[config.mk]
export PLATFORM = asap7
export DESIGN_NAME = prio_sel_pipe
export DESIGN_NICKNAME = d
export VERILOG_FILES = /design/src/rtl/prio_sel_pipe_pkg.sv /design/src/rtl/prio_sel_arb.sv /design/src/rtl/prio_sel_pipe.sv
export SDC_FILE = /design/constraint.sdc
export NUM_CORES = 1
export LEC_CHECK = 0
export BUFFER_PORTS_ARGS = -buffer_cell BUFx2_ASAP7_75t_R
export CORE_UTILIZATION = 35
export CORNER = BC
export CTS_CLUSTER_SIZE = 25
export DETAILED_ROUTE_END_ITERATION = 8
export PLACE_DENSITY = 0.65
export SLEW_MARGIN = 20
export SYNTH_ARGS = -nofsm -noshare
export SYNTH_HDL_FRONTEND = slang
export SYNTH_HIERARCHICAL = 1
export SYNTH_MINIMUM_KEEP_SIZE = 0
export SYNTH_SLANG_ARGS = --single-unit
[constraint.sdc]
# times in ps, capacitances in fF
create_clock -name clk -period 235 [get_ports clk]
set_input_delay 0 -clock clk [delete_from_list [all_inputs] [get_ports clk]]
set_output_delay 0 -clock clk [all_outputs]
set_load 5 [all_outputs]
[src/rtl/prio_sel_pipe_pkg.sv]
// prio_sel_pipe_pkg
//   Shared definitions for the prio_sel_pipe block:
//   - clog2_min1(): index-width helper (never returns less than 1)
//   - reset constants for the output register
package prio_sel_pipe_pkg;

    // Width of an index able to address n items; at least 1 bit so that
    // single-channel builds still have a legal port width.
    function automatic int clog2_min1(input int n);
        int r;
        r = 0;
        for (int i = 0; i < 31; i++) begin
            if ((1 << i) < n) r = i + 1;
        end
        return (r < 1) ? 1 : r;
    endfunction

    localparam logic RST_OUT_VALID = 1'b0;
    localparam int   RST_OUT_DATA  = 0;
    localparam int   RST_OUT_SRC   = 0;

endpackage

[src/rtl/prio_sel_arb.sv]
// prio_sel_arb
//   Purely combinational arbiter. Searches the request vector upward from
//   a start index, wrapping from N-1 to 0, and grants the first hit.
//   Ports:
//     i_req  [N]     request vector
//     i_ptr  [IDXW]  start index of the search (0 for fixed priority)
//     o_gnt  [N]     one-hot grant (zero when no request)
//     o_idx  [IDXW]  index of the granted channel (0 when none)
//     o_any          at least one channel granted
module prio_sel_arb #(
    parameter int N    = 6,
    parameter int IDXW = 3
) (
    input  logic [N-1:0]    i_req,
    input  logic [IDXW-1:0] i_ptr,
    output logic [N-1:0]    o_gnt,
    output logic [IDXW-1:0] o_idx,
    output logic            o_any
);

    int w_j;

    always_comb begin
        o_gnt = '0;
        o_idx = '0;
        o_any = 1'b0;
        w_j   = 0;
        for (int i = 0; i < N; i++) begin
            // Pointer is always < N, so a single subtraction wraps it.
            w_j = int'(i_ptr) + i;
            if (w_j >= N) w_j = w_j - N;
            if (!o_any && i_req[w_j]) begin
                o_any      = 1'b1;
                o_gnt[w_j] = 1'b1;
                o_idx      = IDXW'(w_j);
            end
        end
    end

endmodule

[src/rtl/prio_sel_pipe.sv]
// prio_sel_pipe
//   Registered N-way priority selector with valid/ready on every input and
//   on the output. One cycle latency, one word per cycle throughput.
//   Optional feature: define PRIO_SEL_PIPE_RR_EN for round-robin arbitration;
//   otherwise fixed priority with channel 0 highest.
//   Ports:
//     clk, rst_n           clock, asynchronous active-low reset
//     in_data  [N*W]       channel k at bits [k*W +: W]
//     in_valid [N]         per-channel request
//     in_ready [N]         per-channel grant (combinational, one-hot or zero)
//     out_data [W]         registered selected word
//     out_src  [IDXW]      channel that supplied out_data
//     out_valid            output register holds a word
//     out_ready            consumer accepts the word
module prio_sel_pipe
    import prio_sel_pipe_pkg::*;
#(
    parameter  int W    = 4,
    parameter  int N    = 6,
    localparam int IDXW = clog2_min1(N)
) (
    input  logic            clk,
    input  logic            rst_n,
    input  logic [N*W-1:0]  in_data,
    input  logic [N-1:0]    in_valid,
    output logic [N-1:0]    in_ready,
    output logic [W-1:0]    out_data,
    output logic [IDXW-1:0] out_src,
    output logic            out_valid,
    input  logic            out_ready
);

    logic [N-1:0]    w_gnt;
    logic [IDXW-1:0] w_idx;
    logic            w_any;
    logic            w_load;
    logic [IDXW-1:0] w_ptr;
    logic [W-1:0]    w_sel;

    logic [W-1:0]    r_data;
    logic [IDXW-1:0] r_src;
    logic            r_valid;

    // Output register can take a word when empty or being drained this cycle.
    assign w_load = !r_valid || out_ready;

    prio_sel_arb #(.N(N), .IDXW(IDXW)) u_arb (
        .i_req (in_valid),
        .i_ptr (w_ptr),
        .o_gnt (w_gnt),
        .o_idx (w_idx),
        .o_any (w_any)
    );

`ifdef PRIO_SEL_PIPE_RR_EN
    logic [IDXW-1:0] r_ptr;

    // Next search starts just past the last winner; idle and stall cycles
    // leave the pointer alone.
    always_ff @(posedge clk or negedge rst_n) begin
        if (!rst_n) begin
            r_ptr <= '0;
        end else if (w_load && w_any) begin
            r_ptr <= (w_idx == IDXW'(N-1)) ? '0 : w_idx + 1'b1;
        end
    end
    assign w_ptr = r_ptr;
`else
    assign w_ptr = '0;
`endif

    // Grant is one-hot, so an AND-OR mux picks the winning word.
    always_comb begin
        w_sel = '0;
        for (int k = 0; k < N; k++) begin
            if (w_gnt[k]) w_sel = w_sel | in_data[k*W +: W];
        end
    end

    // Gate with rst_n so no producer sees a grant while the block is in reset.
    assign in_ready = (rst_n && w_load) ? w_gnt : '0;

    always_ff @(posedge clk or negedge rst_n) begin
        if (!rst_n) begin
            r_valid <= RST_OUT_VALID;
            r_data  <= W'(RST_OUT_DATA);
            r_src   <= IDXW'(RST_OUT_SRC);
        end else if (w_load) begin
            r_valid <= w_any;
            if (w_any) begin
                r_data <= w_sel;
                r_src  <= w_idx;
            end
        end
    end

    assign out_data  = r_data;
    assign out_src   = r_src;
    assign out_valid = r_valid;

endmodule

-- Yosys cells after proc, flatten, opt, wreduce, memory -nomap -nowiden
Index checks and enable logic that the tools add are counted.
- reductions and logical operators: 14
- multiplexer cells: 24
- bitwise gates (word level): 5
- operator list (operator ; number):
    $mux W4 ; 7
    $or A4 B4 Y4 ; 5
    $mux W6 ; 2
    $mux W3 ; 3
    $mux W1 ; 8
    $logic_and A1 B1 Y1 ; 6
    $logic_not A1 Y1 ; 6
    $mux W2 ; 3
    $mux W5 ; 1
    $reduce_and A2 Y1 ; 1
    $logic_or A1 B1 Y1 ; 1
- output and inout bits: 14
- bits in registers: 8
- logic and storage cells: 46

-- Logic depth before layout (Yosys ltp)
Gate-level depths: netlist of the first run.
- depth in word-level cells: 27
- gate-level depth with buffers: 12

-- Modules after synthesis
The synthesis of the first run kept the hierarchy.
- by module, submodules not included (module ; cells each ; area an instance (um^2) ; sequential area each (um^2) ; instances):
    prio_sel_arb ; 130 ; 13.661 ; 0.000 ; 1
    prio_sel_pipe ; 51 ; 7.246 ; 3.033 ; 1

-- Least setup slack after synthesis of the first run
Ideal clock, no wire load.
- path kind: in2reg
- start: input port in_valid[1]
- end: register r_data[2], in the netlist out_data[2]
- required time: 229.6 ps
- path buffers: 0
- stages: 10
- setup slack: 33.8 ps
- arrival time: 195.9 ps
- library setup time: 5.4 ps
- path through: INVx1 OR3x1 OA211x2 AND4x2 AND5x2 AND2x2 OR3x1 AO22x1 AO221x1 OA22x2
- word-level cells in the longest chain between the ends: 15
- elaborated cells on any way between the ends: 29
- classes of those cells: mux: 15; bitwise: 4; reduce/logical: 10
- ends and longest elaborated chain (item ; RTL line ; text):
    from (decl) ; prio_sel_pipe.sv:25 ; input logic [N-1:0] in_valid,
    $logic_and A1 B1 Y1 * ; prio_sel_arb.sv:32 ; if (!o_any && i_req[w_j]) begin
    $mux W1 * ; prio_sel_arb.sv:32 ;
    $logic_not A1 Y1 ; prio_sel_arb.sv:32 ;
    $logic_and A1 B1 Y1 ; prio_sel_arb.sv:32 ;
    $mux W1 * ; prio_sel_arb.sv:32 ;
    $logic_not A1 Y1 ; prio_sel_arb.sv:32 ;
    $logic_and A1 B1 Y1 ; prio_sel_arb.sv:32 ;
    $mux W1 * ; prio_sel_arb.sv:32 ;
    $logic_not A1 Y1 ; prio_sel_arb.sv:32 ;
    $logic_and A1 B1 Y1 ; prio_sel_arb.sv:32 ;
    $mux W1 * ; prio_sel_arb.sv:32 ;
    $logic_not A1 Y1 * ; prio_sel_arb.sv:32 ;
    $logic_and A1 B1 Y1 * ; prio_sel_arb.sv:32 ;
    $mux W6 * ; prio_sel_arb.sv:32 ;
    via w_gnt[5] ; prio_sel_pipe.sv:33 ; logic [N-1:0] w_gnt;
    $mux W4 * ; prio_sel_pipe.sv:76 ; if (w_gnt[k]) w_sel = w_sel | in_data[k*W +: W];
    to (signal assigned) ; prio_sel_pipe.sv:86 ; r_data <= W'(RST_OUT_DATA);
    to (signal assigned) ; prio_sel_pipe.sv:91 ; r_data <= w_sel;
    to (decl) ; prio_sel_pipe.sv:40 ; logic [W-1:0] r_data;
The timed path passes the listed nets; every way through them passes the cells marked *.
A chain may end at the register's enable or synchronous reset.

-- Worst setup path after layout of the first run
- start: input port in_valid[1]
- end: register r_data[2], in the netlist out_data[2]
- word-level cells in the longest chain between the ends: 15
- elaborated cells on any way between the ends: 29
- classes of those cells: mux: 15; bitwise: 4; reduce/logical: 10
- ends and longest elaborated chain (item ; RTL line):
    $logic_and A1 B1 Y1 * ; prio_sel_arb.sv:32
    $mux W1 * ; prio_sel_arb.sv:32
    $logic_not A1 Y1 ; prio_sel_arb.sv:32
    $logic_and A1 B1 Y1 ; prio_sel_arb.sv:32
    $mux W1 * ; prio_sel_arb.sv:32
    $logic_not A1 Y1 ; prio_sel_arb.sv:32
    $logic_and A1 B1 Y1 ; prio_sel_arb.sv:32
    $mux W1 * ; prio_sel_arb.sv:32
    $logic_not A1 Y1 * ; prio_sel_arb.sv:32
    $logic_and A1 B1 Y1 * ; prio_sel_arb.sv:32
    $mux W5 * ; prio_sel_arb.sv:32
    $mux W6 * ; prio_sel_arb.sv:32
    via w_gnt[4] ; prio_sel_pipe.sv:33
    $mux W4 * ; prio_sel_pipe.sv:76
    $or A4 B4 Y4 ; prio_sel_pipe.sv:76
    $mux W4 * ; prio_sel_pipe.sv:76
Marked as above.

==> flow_summary.ini, run 1 <==
[clock_network]
clock_latency_ps = 27
post_cts_resized = 0
cts.clk_slew.worst_paths_ps = 12
ctsLongestPathBuffers = 2
cts_root_buf = BUFx2
clock_sinks = 8
postCtsSetupBuffers = 0
cts_tree = built
postCtsHoldBufs = 4
h-tree-depth = 1
cts_buffers = 3

[finish]
num-nets-final = 287
drive_gt1_share_pct = 46.8
final-seq-area_sq_um = 3.03
area_growth_pct = 29.4
fillers = 337
finalNonFillerCells = 308
multiInputGateArea_sq_um = 16.4
final_util_pct = 46.7
diodes = 0

[setup_path]
rrSetupSlack_ps = 104
critPathArrivalTime_ps = 219
r2r_start = out_valid
cp-startpoint = in_valid[1]
cp.required_ps = 258
reg2reg_to = out_data[0]
path_max_fanout = 8
startpoint_type = input port
worstSetupPathType = in2reg
end_kind = flip-flop
r2r_cells = 3

[global_routing]
grt_max_degree = 20
grt_pass1_wl_um = 906
first_global_vias = 1893
overflow = 0
grtUsageTotal_pct = 7.20

[sta]
fin_crit_sh_pct = 83.2
final.setup.tns_ps = 0
final_max_slew_viol_count = 0
grt_setup_unrepaired = no
finalWorstPathRequiredPeriod_ps = 195
setup_violations = 0
worstMarginPinSlew_ps = 39.6
slew_headroom_pct = 87.6
fmax_mhz = 5120
hold_viol_final = 0
fin_skew_ps = 0.797

[worst_hold_path]
min_path_cells = 3
min_from = in_data[7]
hold_class = in2reg
hold_end = out_data[3]

[yosys]
syn_inst = 181
yosysMostFrequentCell = AND2x2
yosysSeqAreaShare_pct = 14.5
yosysWarningCount = 33
synth_common_cells = AND2x2 (32), AO21x1 (18), INVx1 (15), AO32x1 (13), AO221x1 (12)
syn_area_sq_um = 20.9
synth.avg_cell_area_sq_um = 0.116
synth_top_area_share_pct = 14.5
yosys_most_used_dff = DFFASRHQNx1
ys_ff_latch = 8
synth_cell_types = 36
yosysTopAreaCell = DFFASRHQNx1
async_reset_ff_share_pct = 100
yosys-top-cells-area = DFFASRHQNx1 (15%), AND2x2 (13%), AO221x1 (8.4%)

[drt]
drt_iter0_markers = 78
vias = 2071
wl_m3_um = 263
drc = 0
wl_per_cell_um = 1.86
route.m4.wl_um = 52
ant_nets = 0
drt-pass1-iter-count = 4
via_per_inst = 6.72
wl_um = 572
m2Wirelength_um = 249

[pwr]
powerDensity_mw_per_mm2 = 10900
irDropWorstVdd_mv = 2.02
p_leak_nw = 15.7

[status]
status = finished, final reports clean

[die]
coreArea_sq_um = 58.0
die_area_sq_um = 94.6
start_util_pct = 36.1
die_x_um = 9.73
rows = 28
die_y_um = 9.73
io_pins = 47

[place]
dp_hpwl_um = 448
portBuffers = 46
gp_congestion = 0.538
place_inst = 301

[flow_run]
drv_cap = 0
[cell type report]
cell class	count	share of cell area, %
clock buffers	3	0.809
inverters	16	2.70
multi-input cells	149	60.8
flip-flops and latches	8	11.2
well taps	56	6.04
tie cells	21	3.40
repair buffers	55	15.1
[report_power, final]
group | switching (W) | internal (W)
sequential | 0.00000339 | 0.0000592
clock | 0.0000173 | 0.0000171
combinational | 0.000106 | 0.0000908
[flip-flops by register name (all words and copies together) (netlist names)]
register,count
out_src,3
out_data,4
out_valid,1
[logic make-up (layout without fill, tap and decap cells)]
family / after synthesis / count (layout) / synth area share (%)
AND/OR/NAND/NOR: 69 / 69 / 30.3
flip-flops: 8 / 8 / 14.5
buffers and inverters: 22 / 74 / 6.49
other: 2 / 21 / 0.418
XOR/XNOR: 3 / 3 / 2.30
AO/OA/AOI/OAI: 77 / 77 / 46.0
[through the flow]
stage / total power, W / setup slack (ps) / cell area (sq um) / hold slack (ps)
finish: 0.000294 / 39.5 / 27.0 / 3.60
detailed placement: 0.000254 / 12.5 / 26.5 / 4.90
floorplan: 0.000215 / 33.8 / 21.7 / -16.9
CTS: 0.000290 / 40.5 / 27.0 / 3.16
global route: 0.000304 / 33.9 / 27.0 / 3.63
global placement: 0.000254 / 13.9 / 26.5 / 4.90
[critical path, cell delays in order]
cell     delay (ps)
BUFx2            14
INVx1             6
OR3x1            19
OA211x2          28
AND4x2           21
AND3x2           18
AO32x1           20
OR3x1            26
AO22x1           21
AO221x1          23
OA22x2           19
[how the worst max path moves through the flow]
stage	to	slack, ps	depth (start not counted)
after floorplan	out_data[2]	34	10
after global routing	out_data[2]	34	11
after global placement	out_data[2]	14	11
final	out_data[2]	40	11
after CTS	out_data[2]	40	11
after detailed placement	out_data[2]	13	11
[layer usage]
metal | global-route usage, % | vias up | share of wire, %
M6 | 0 | 0 | 0
M4 | 1.52 | 9 | 9.1
M2 | 18.3 | 1106 | 44
M7 | 0 | - | 0
M1 | - | 817 | -
M5 | 0.967 | 0 | 1.0
M3 | 13.9 | 139 | 46
[cells in the final DEF (no fill, tap or decap), types with 3 or more instances in the layout]
master       netlist  layout
BUFx3              3       5
OA21x2             5       5
AND2x2            32      32
INVx1             15      15
TIEHIx1            1       8
OR3x1              8       8
AO221x1           12      12
TIELOx1            1      13
AOI21x1            6       6
XNOR2x2            3       3
AND3x1             7       7
OA22x2             4       4
AO21x1            18      18
DFFASRHQNx1        8       8
BUFx2              1      53
AO22x1             6       6
NAND2x1            9       9
AO32x1            13      13
OR2x2              5       5
Note: power is estimated with default switching activity, not from simulation.
==> run 2: changes to the inputs <==
Clock period 235 ps to 180 ps, I/O delays scaled along.
==> run 2 against run 1 <==
Net effect: the flow now finishes with violations (setup timing); count of clock-buffer cells in the layout unchanged; non-clock buffer count is 20 higher; core utilization up 3.6 points; routed wire length is 0.35% lower; hold slack got worse by 0.79 ps; sequential share of layout area down 0.80 points; global-route usage is essentially flat.
==> flow_summary.ini, run 2 (synthesized netlist as in run 1, its figures left out) <==
[status]
status = finished with violations
violations = setup timing

[clock_network]
cts_root_buf = BUFx2
cts_tree = built
clock_latency_ps = 27
cts.clk_slew.worst_paths_ps = 11
cts_buffers = 3
ctsLongestPathBuffers = 2
h-tree-depth = 1
clock_sinks = 8

[sta]
grt_setup_unrepaired = yes
fin_skew_ps = 1.19
final_max_slew_viol_count = 0
finalWorstPathRequiredPeriod_ps = 182
setup_violations = 2
worstMarginPinSlew_ps = 31.9
fin_crit_sh_pct = 101
setup_ws_ps = -1.74
slew_headroom_pct = 90.0
hold_viol_final = 0
final.setup.tns_ps = -2.90
fmax_mhz = 5500
whs_ps = 2.81

[worst_hold_path]
min_path_cells = 3
hold_end = out_data[3]
hold_class = in2reg
min_from = in_data[11]

[finish]
area_growth_pct = 39.3
largest_reg_flops = 4
final_cell_mix = BUFx2 (50), AND2x2 (32), BUFx3 (25)
num-nets-final = 307
drive_gt1_share_pct = 51.1
fillers = 319
layout_commonest_cell = BUFx2
final-seq-area_sq_um = 3.03
diodes = 0
multiInputGateArea_sq_um = 16.4

[drt]
vias = 2128
ant_nets = 0
wl_per_cell_um = 1.74
drt-pass1-iter-count = 5
drt_iter0_markers = 43
wl_um = 570
drc = 0
via_per_inst = 6.49

[place]
dp_hpwl_um = 465
portBuffers = 46
gp_congestion = 0.532

[setup_path]
r2r_start = out_valid
r2r_cells = 3
end_kind = flip-flop
path_max_fanout = 5
reg2reg_to = out_data[0]
cp.required_ps = 203
rrSetupSlack_ps = 56
critPathMaxStageDelay_ps = 27
slowest_stage = OA211x2
path_common_cell = OR3x1
critPathArrivalTime_ps = 205
path_delay_family = compound AO/OA/AOI/OAI gates
cp_cell_sequence = BUFx12f > INVx3 > OR3x1 > OA211x2 > AND4x2 > BUFx3 > AND5x2 > AND2x2 > OR3x1 > AO22x1 > AO221x1 > OA22x2
cp_num_buf_inv = 3
worstSetupPathType = in2reg
startpoint_type = input port

[pwr]
irDropWorstVdd_mv = 1.96
p_leak_nw = 17.5
powerDensity_mw_per_mm2 = 14000
total_power_w = 0.000409

[global_routing]
grt_pass1_wl_um = 906
grt_use_m3_pct = 14.9
grt_use_m4_pct = 1.81
grt_max_degree = 20
busiest_layer = M2
overflow = 0
first_global_vias = 1881
grtUsageTotal_pct = 7.23
m2_usage_pct = 16.7

[die]
die_x_um = 9.73
rows = 28
die_area_sq_um = 94.6
die_y_um = 9.73
coreArea_sq_um = 58.0
start_util_pct = 36.1
io_pins = 47

[flow_run]
drv_cap = 0
run 2: cell types whose count changed in the layout (fill, tap and decap cells not counted):
cell | previous run | this run
BUFx3 | 5 | 25
BUFx2 | 53 | 50
BUFx12f | 0 | 1
BUFx4f | 0 | 1
BUFx6f | 0 | 1
INVx1 | 15 | 14
INVx3 | 1 | 2
run 2: where the power goes:
part           switching (W)  leakage (nW)  total (W)  internal (W)
logic               0.000143          16.4   0.000283      0.000140
clock network      0.0000223         0.130  0.0000446     0.0000223
registers         0.00000452         0.948  0.0000818     0.0000773
total               0.000169          17.5   0.000409      0.000240
run 2: tightest hold or removal path: cells and delay by family:
kind            cells  cell delay, ps
buf+inv             1              10
compound gates      2              32
run 2: repair_timing:
action | CTS | global route
gates resized for setup | 8 | 1
hold buffers | 4 | 0
setup endpoints to repair | 6 | 7
pin swaps | 7 | 6
hold endpoints to repair | 9 | 0
setup buffers | 2 | 0
run 2: area by class of cell:
cell class                      count  area share (%)
Multi-Input combinational cell    149            56.4
Timing Repair Buffer               75            21.1
Sequential cell                     8            10.4
Tap cell                           56            5.61
Tie cell                           21            3.15
Inverter                           16            2.60
Clock buffer                        3           0.751
run 2: worst max-delay path by stage:
| stage | cells after the start | startpoint | endpoint |
|---|---|---|---|
| 4_1_cts | 12 | in_valid[1] | out_data[0] |
| 3_3_place_gp | 11 | in_valid[1] | out_data[0] |
| 2_1_floorplan | 10 | in_valid[1] | out_data[2] |
| 5_1_grt | 11 | in_valid[1] | in_ready[2] |
| 6_report | 12 | in_valid[1] | out_data[0] |
| 3_5_place_dp | 11 | in_valid[1] | out_data[0] |
run 2: per-stage QoR:
stage / instances / instance area (sq um) / setup WS, ps / util, %
CTS: 328 / 29.1 / -0.779 / 50.2
floorplan: 200 / 21.7 / -19.8 / -
detailed placement: 319 / 28.1 / -31.9 / 48.5
finish: 328 / 29.1 / -1.74 / 50.3
global placement: 319 / 28.1 / -30.6 / 48.5
global route: 328 / 29.1 / -4.85 / 50.3
run 2: per-layer routing:
metal,routed length (um),vias up
M7,0,-
M6,0,0
M5,9,0
M4,49,9
M3,278,135
M2,233,1127
M1,-,857
==> run 3: changes to the inputs <==
Settings changed: CORE_UTILIZATION 35 to 25, GPL_ROUTABILITY_DRIVEN set to 1, PLACE_DENSITY 0.65 to 0.52.
==> run 3 against run 2 <==
Net effect: the run still ends with setup timing unresolved; largest power group unchanged; highest routed layer unchanged; first-iteration DRC count increased by 100%; routed wire length increased by 9.8%; global-route usage decreased by 1.2 points; largest cell class unchanged; clock power increased by 2%.
==> flow_summary.ini, run 3 (synthesized netlist as in run 1, its figures left out) <==
[clock_network]
clock_latency_ps = 27
h-tree-depth = 1
cts_tree = built
cts_buffers = 3
cts.clk_slew.worst_paths_ps = 12
ctsLongestPathBuffers = 2
cts_root_buf = BUFx2
clock_sinks = 8

[pwr]
seqPwrFrac_pct = 19.8
powerDensity_mw_per_mm2 = 14000
swShare_pct = 41.8
p_comb_share_pct = 69.2
power_frac_clock_pct = 11.1
power.switching_w = 0.000172
irDropWorstVdd_mv = 3.33
internal_power_w = 0.000240
p_leak_nw = 17.7

[setup_path]
rrSetupSlack_ps = 56
critPathArrivalTime_ps = 184
startpoint_type = input port
cp_cell_sequence = BUFx12f > INVx3 > OR3x1 > OA211x2 > AND4x2 > BUFx3 > AO32x1 > AO221x1 > OR2x2 > AND2x2 > BUFx6f
cp.required_ps = 180
end_kind = output port
worstSetupPathType = in2out
path_max_fanout = 5
r2r_cells = 3
critPathMaxStageDelay_ps = 28
slowest_stage = OA211x2

[sta]
final.setup.tns_ps = -16.3
setup_ws_ps = -3.96
hold_viol_final = 0
setup_violations = 5
final_max_slew_viol_count = 0
worstMarginPinSlew_ps = 31.9
finalWorstPathRequiredPeriod_ps = 184
slew_headroom_pct = 90.0
grt_setup_unrepaired = yes
fmax_mhz = 5440
fin_crit_sh_pct = 102
fin_skew_ps = 0.216

[drt]
m2Wirelength_um = 251
drc = 0
drt_iter0_markers = 87
drt-pass1-iter-count = 4
via_per_inst = 6.49
wl_um = 626
wl_per_cell_um = 1.86
wl_m3_um = 291
route.m4.wl_um = 77
vias = 2188
ant_nets = 0

[finish]
diodes = 0
num-nets-final = 306
largest_reg_flops = 4
final_cell_mix = BUFx2 (48), AND2x2 (31), BUFx3 (26)
multiInputGateArea_sq_um = 16.5
drive_gt1_share_pct = 50.9
final-seq-area_sq_um = 3.03
finalNonFillerCells = 337
layout_commonest_cell = BUFx2
area_growth_pct = 40.9
fillers = 428

[die]
io_pins = 47
start_util_pct = 25.9
die_area_sq_um = 124
die_y_um = 11.1
rows = 33
die_x_um = 11.1
coreArea_sq_um = 80.8

[worst_hold_path]
hold_class = in2reg
min_path_cells = 3

[place]
place_ws_ps = -32.4
dp_hpwl_um = 503
gp_congestion = 0.557
portBuffers = 46
place_inst = 328

[global_routing]
grtUsageTotal_pct = 6.00
grt_pass1_wl_um = 966
grt_max_degree = 20
overflow = 0
first_global_vias = 1910

[status]
violations = setup timing
status = finished with violations

[flow_run]
drv_cap = 0
run 3: power by group through the flow:
stage | clock network [W] | registers (W) | logic (W)
5_1_grt | 0.0000486 | 0.0000820 | 0.000296
6_report | 0.0000456 | 0.0000814 | 0.000285
3_3_place_gp | 0 | 0.0000826 | 0.000269
2_1_floorplan | 0 | 0.0000824 | 0.000198
4_1_cts | 0.0000469 | 0.0000814 | 0.000278
3_5_place_dp | 0 | 0.0000826 | 0.000269
run 3: cell type report:
cell class,count,share of cell area (%)
clock buffer,3,0.743
multi-input combinational,149,56.0
tap,66,6.53
tie,21,3.12
timing repair buffer,74,20.7
sequential,8,10.3
inverter,16,2.57
run 3: critical path, delay by kind of cell:
kind,cells,cell delay (ps)
AO/OA/AOI/OAI,3,69
buffers and inverters,4,41
AND/OR/NAND/NOR,4,72
run 3: what timing repair did:
item / in CTS / in global routing
gates resized for setup: 10 / 5
endpoints found under the hold margin: 9 / 0
pin swaps: 9 / 8
setup buffers: 2 / 0
hold buffers: 4 / 0
endpoints found under the setup margin: 6 / 8
run 3: routing by layer:
metal | global-route usage [%] | part of all wire, %
M7 | 0 | 0
M5 | 1.12 | 0.96
M6 | 0 | 0
M3 | 11.6 | 46
M4 | 1.50 | 12
M2 | 14.8 | 40
run 3: worst paths after layout:
kind / start / to
max in group asynchronous: rst_n / out_src[2]
setup / recovery: in_valid[1] / in_ready[2]
hold reg to reg: out_src[0] / out_src[0]
setup reg to reg: out_valid / out_data[1]
hold / removal: in_data[5] / out_data[1]
min in group asynchronous: rst_n / out_data[0]
run 3: metrics by stage:
| stage | hold slack, ps | utilization (%) | cell area [sq um] | power, W |
|---|---|---|---|---|
| final | 2.43 | 36.4 | 29.5 | 0.000412 |
| after global routing | 1.82 | 36.4 | 29.5 | 0.000427 |
| after CTS | 1.84 | 36.3 | 29.3 | 0.000406 |
| after detailed placement | 4.80 | 35.0 | 28.3 | 0.000352 |
| after global placement | 4.83 | 35.0 | 28.3 | 0.000351 |
| after floorplan | -16.9 | - | 21.7 | 0.000281 |
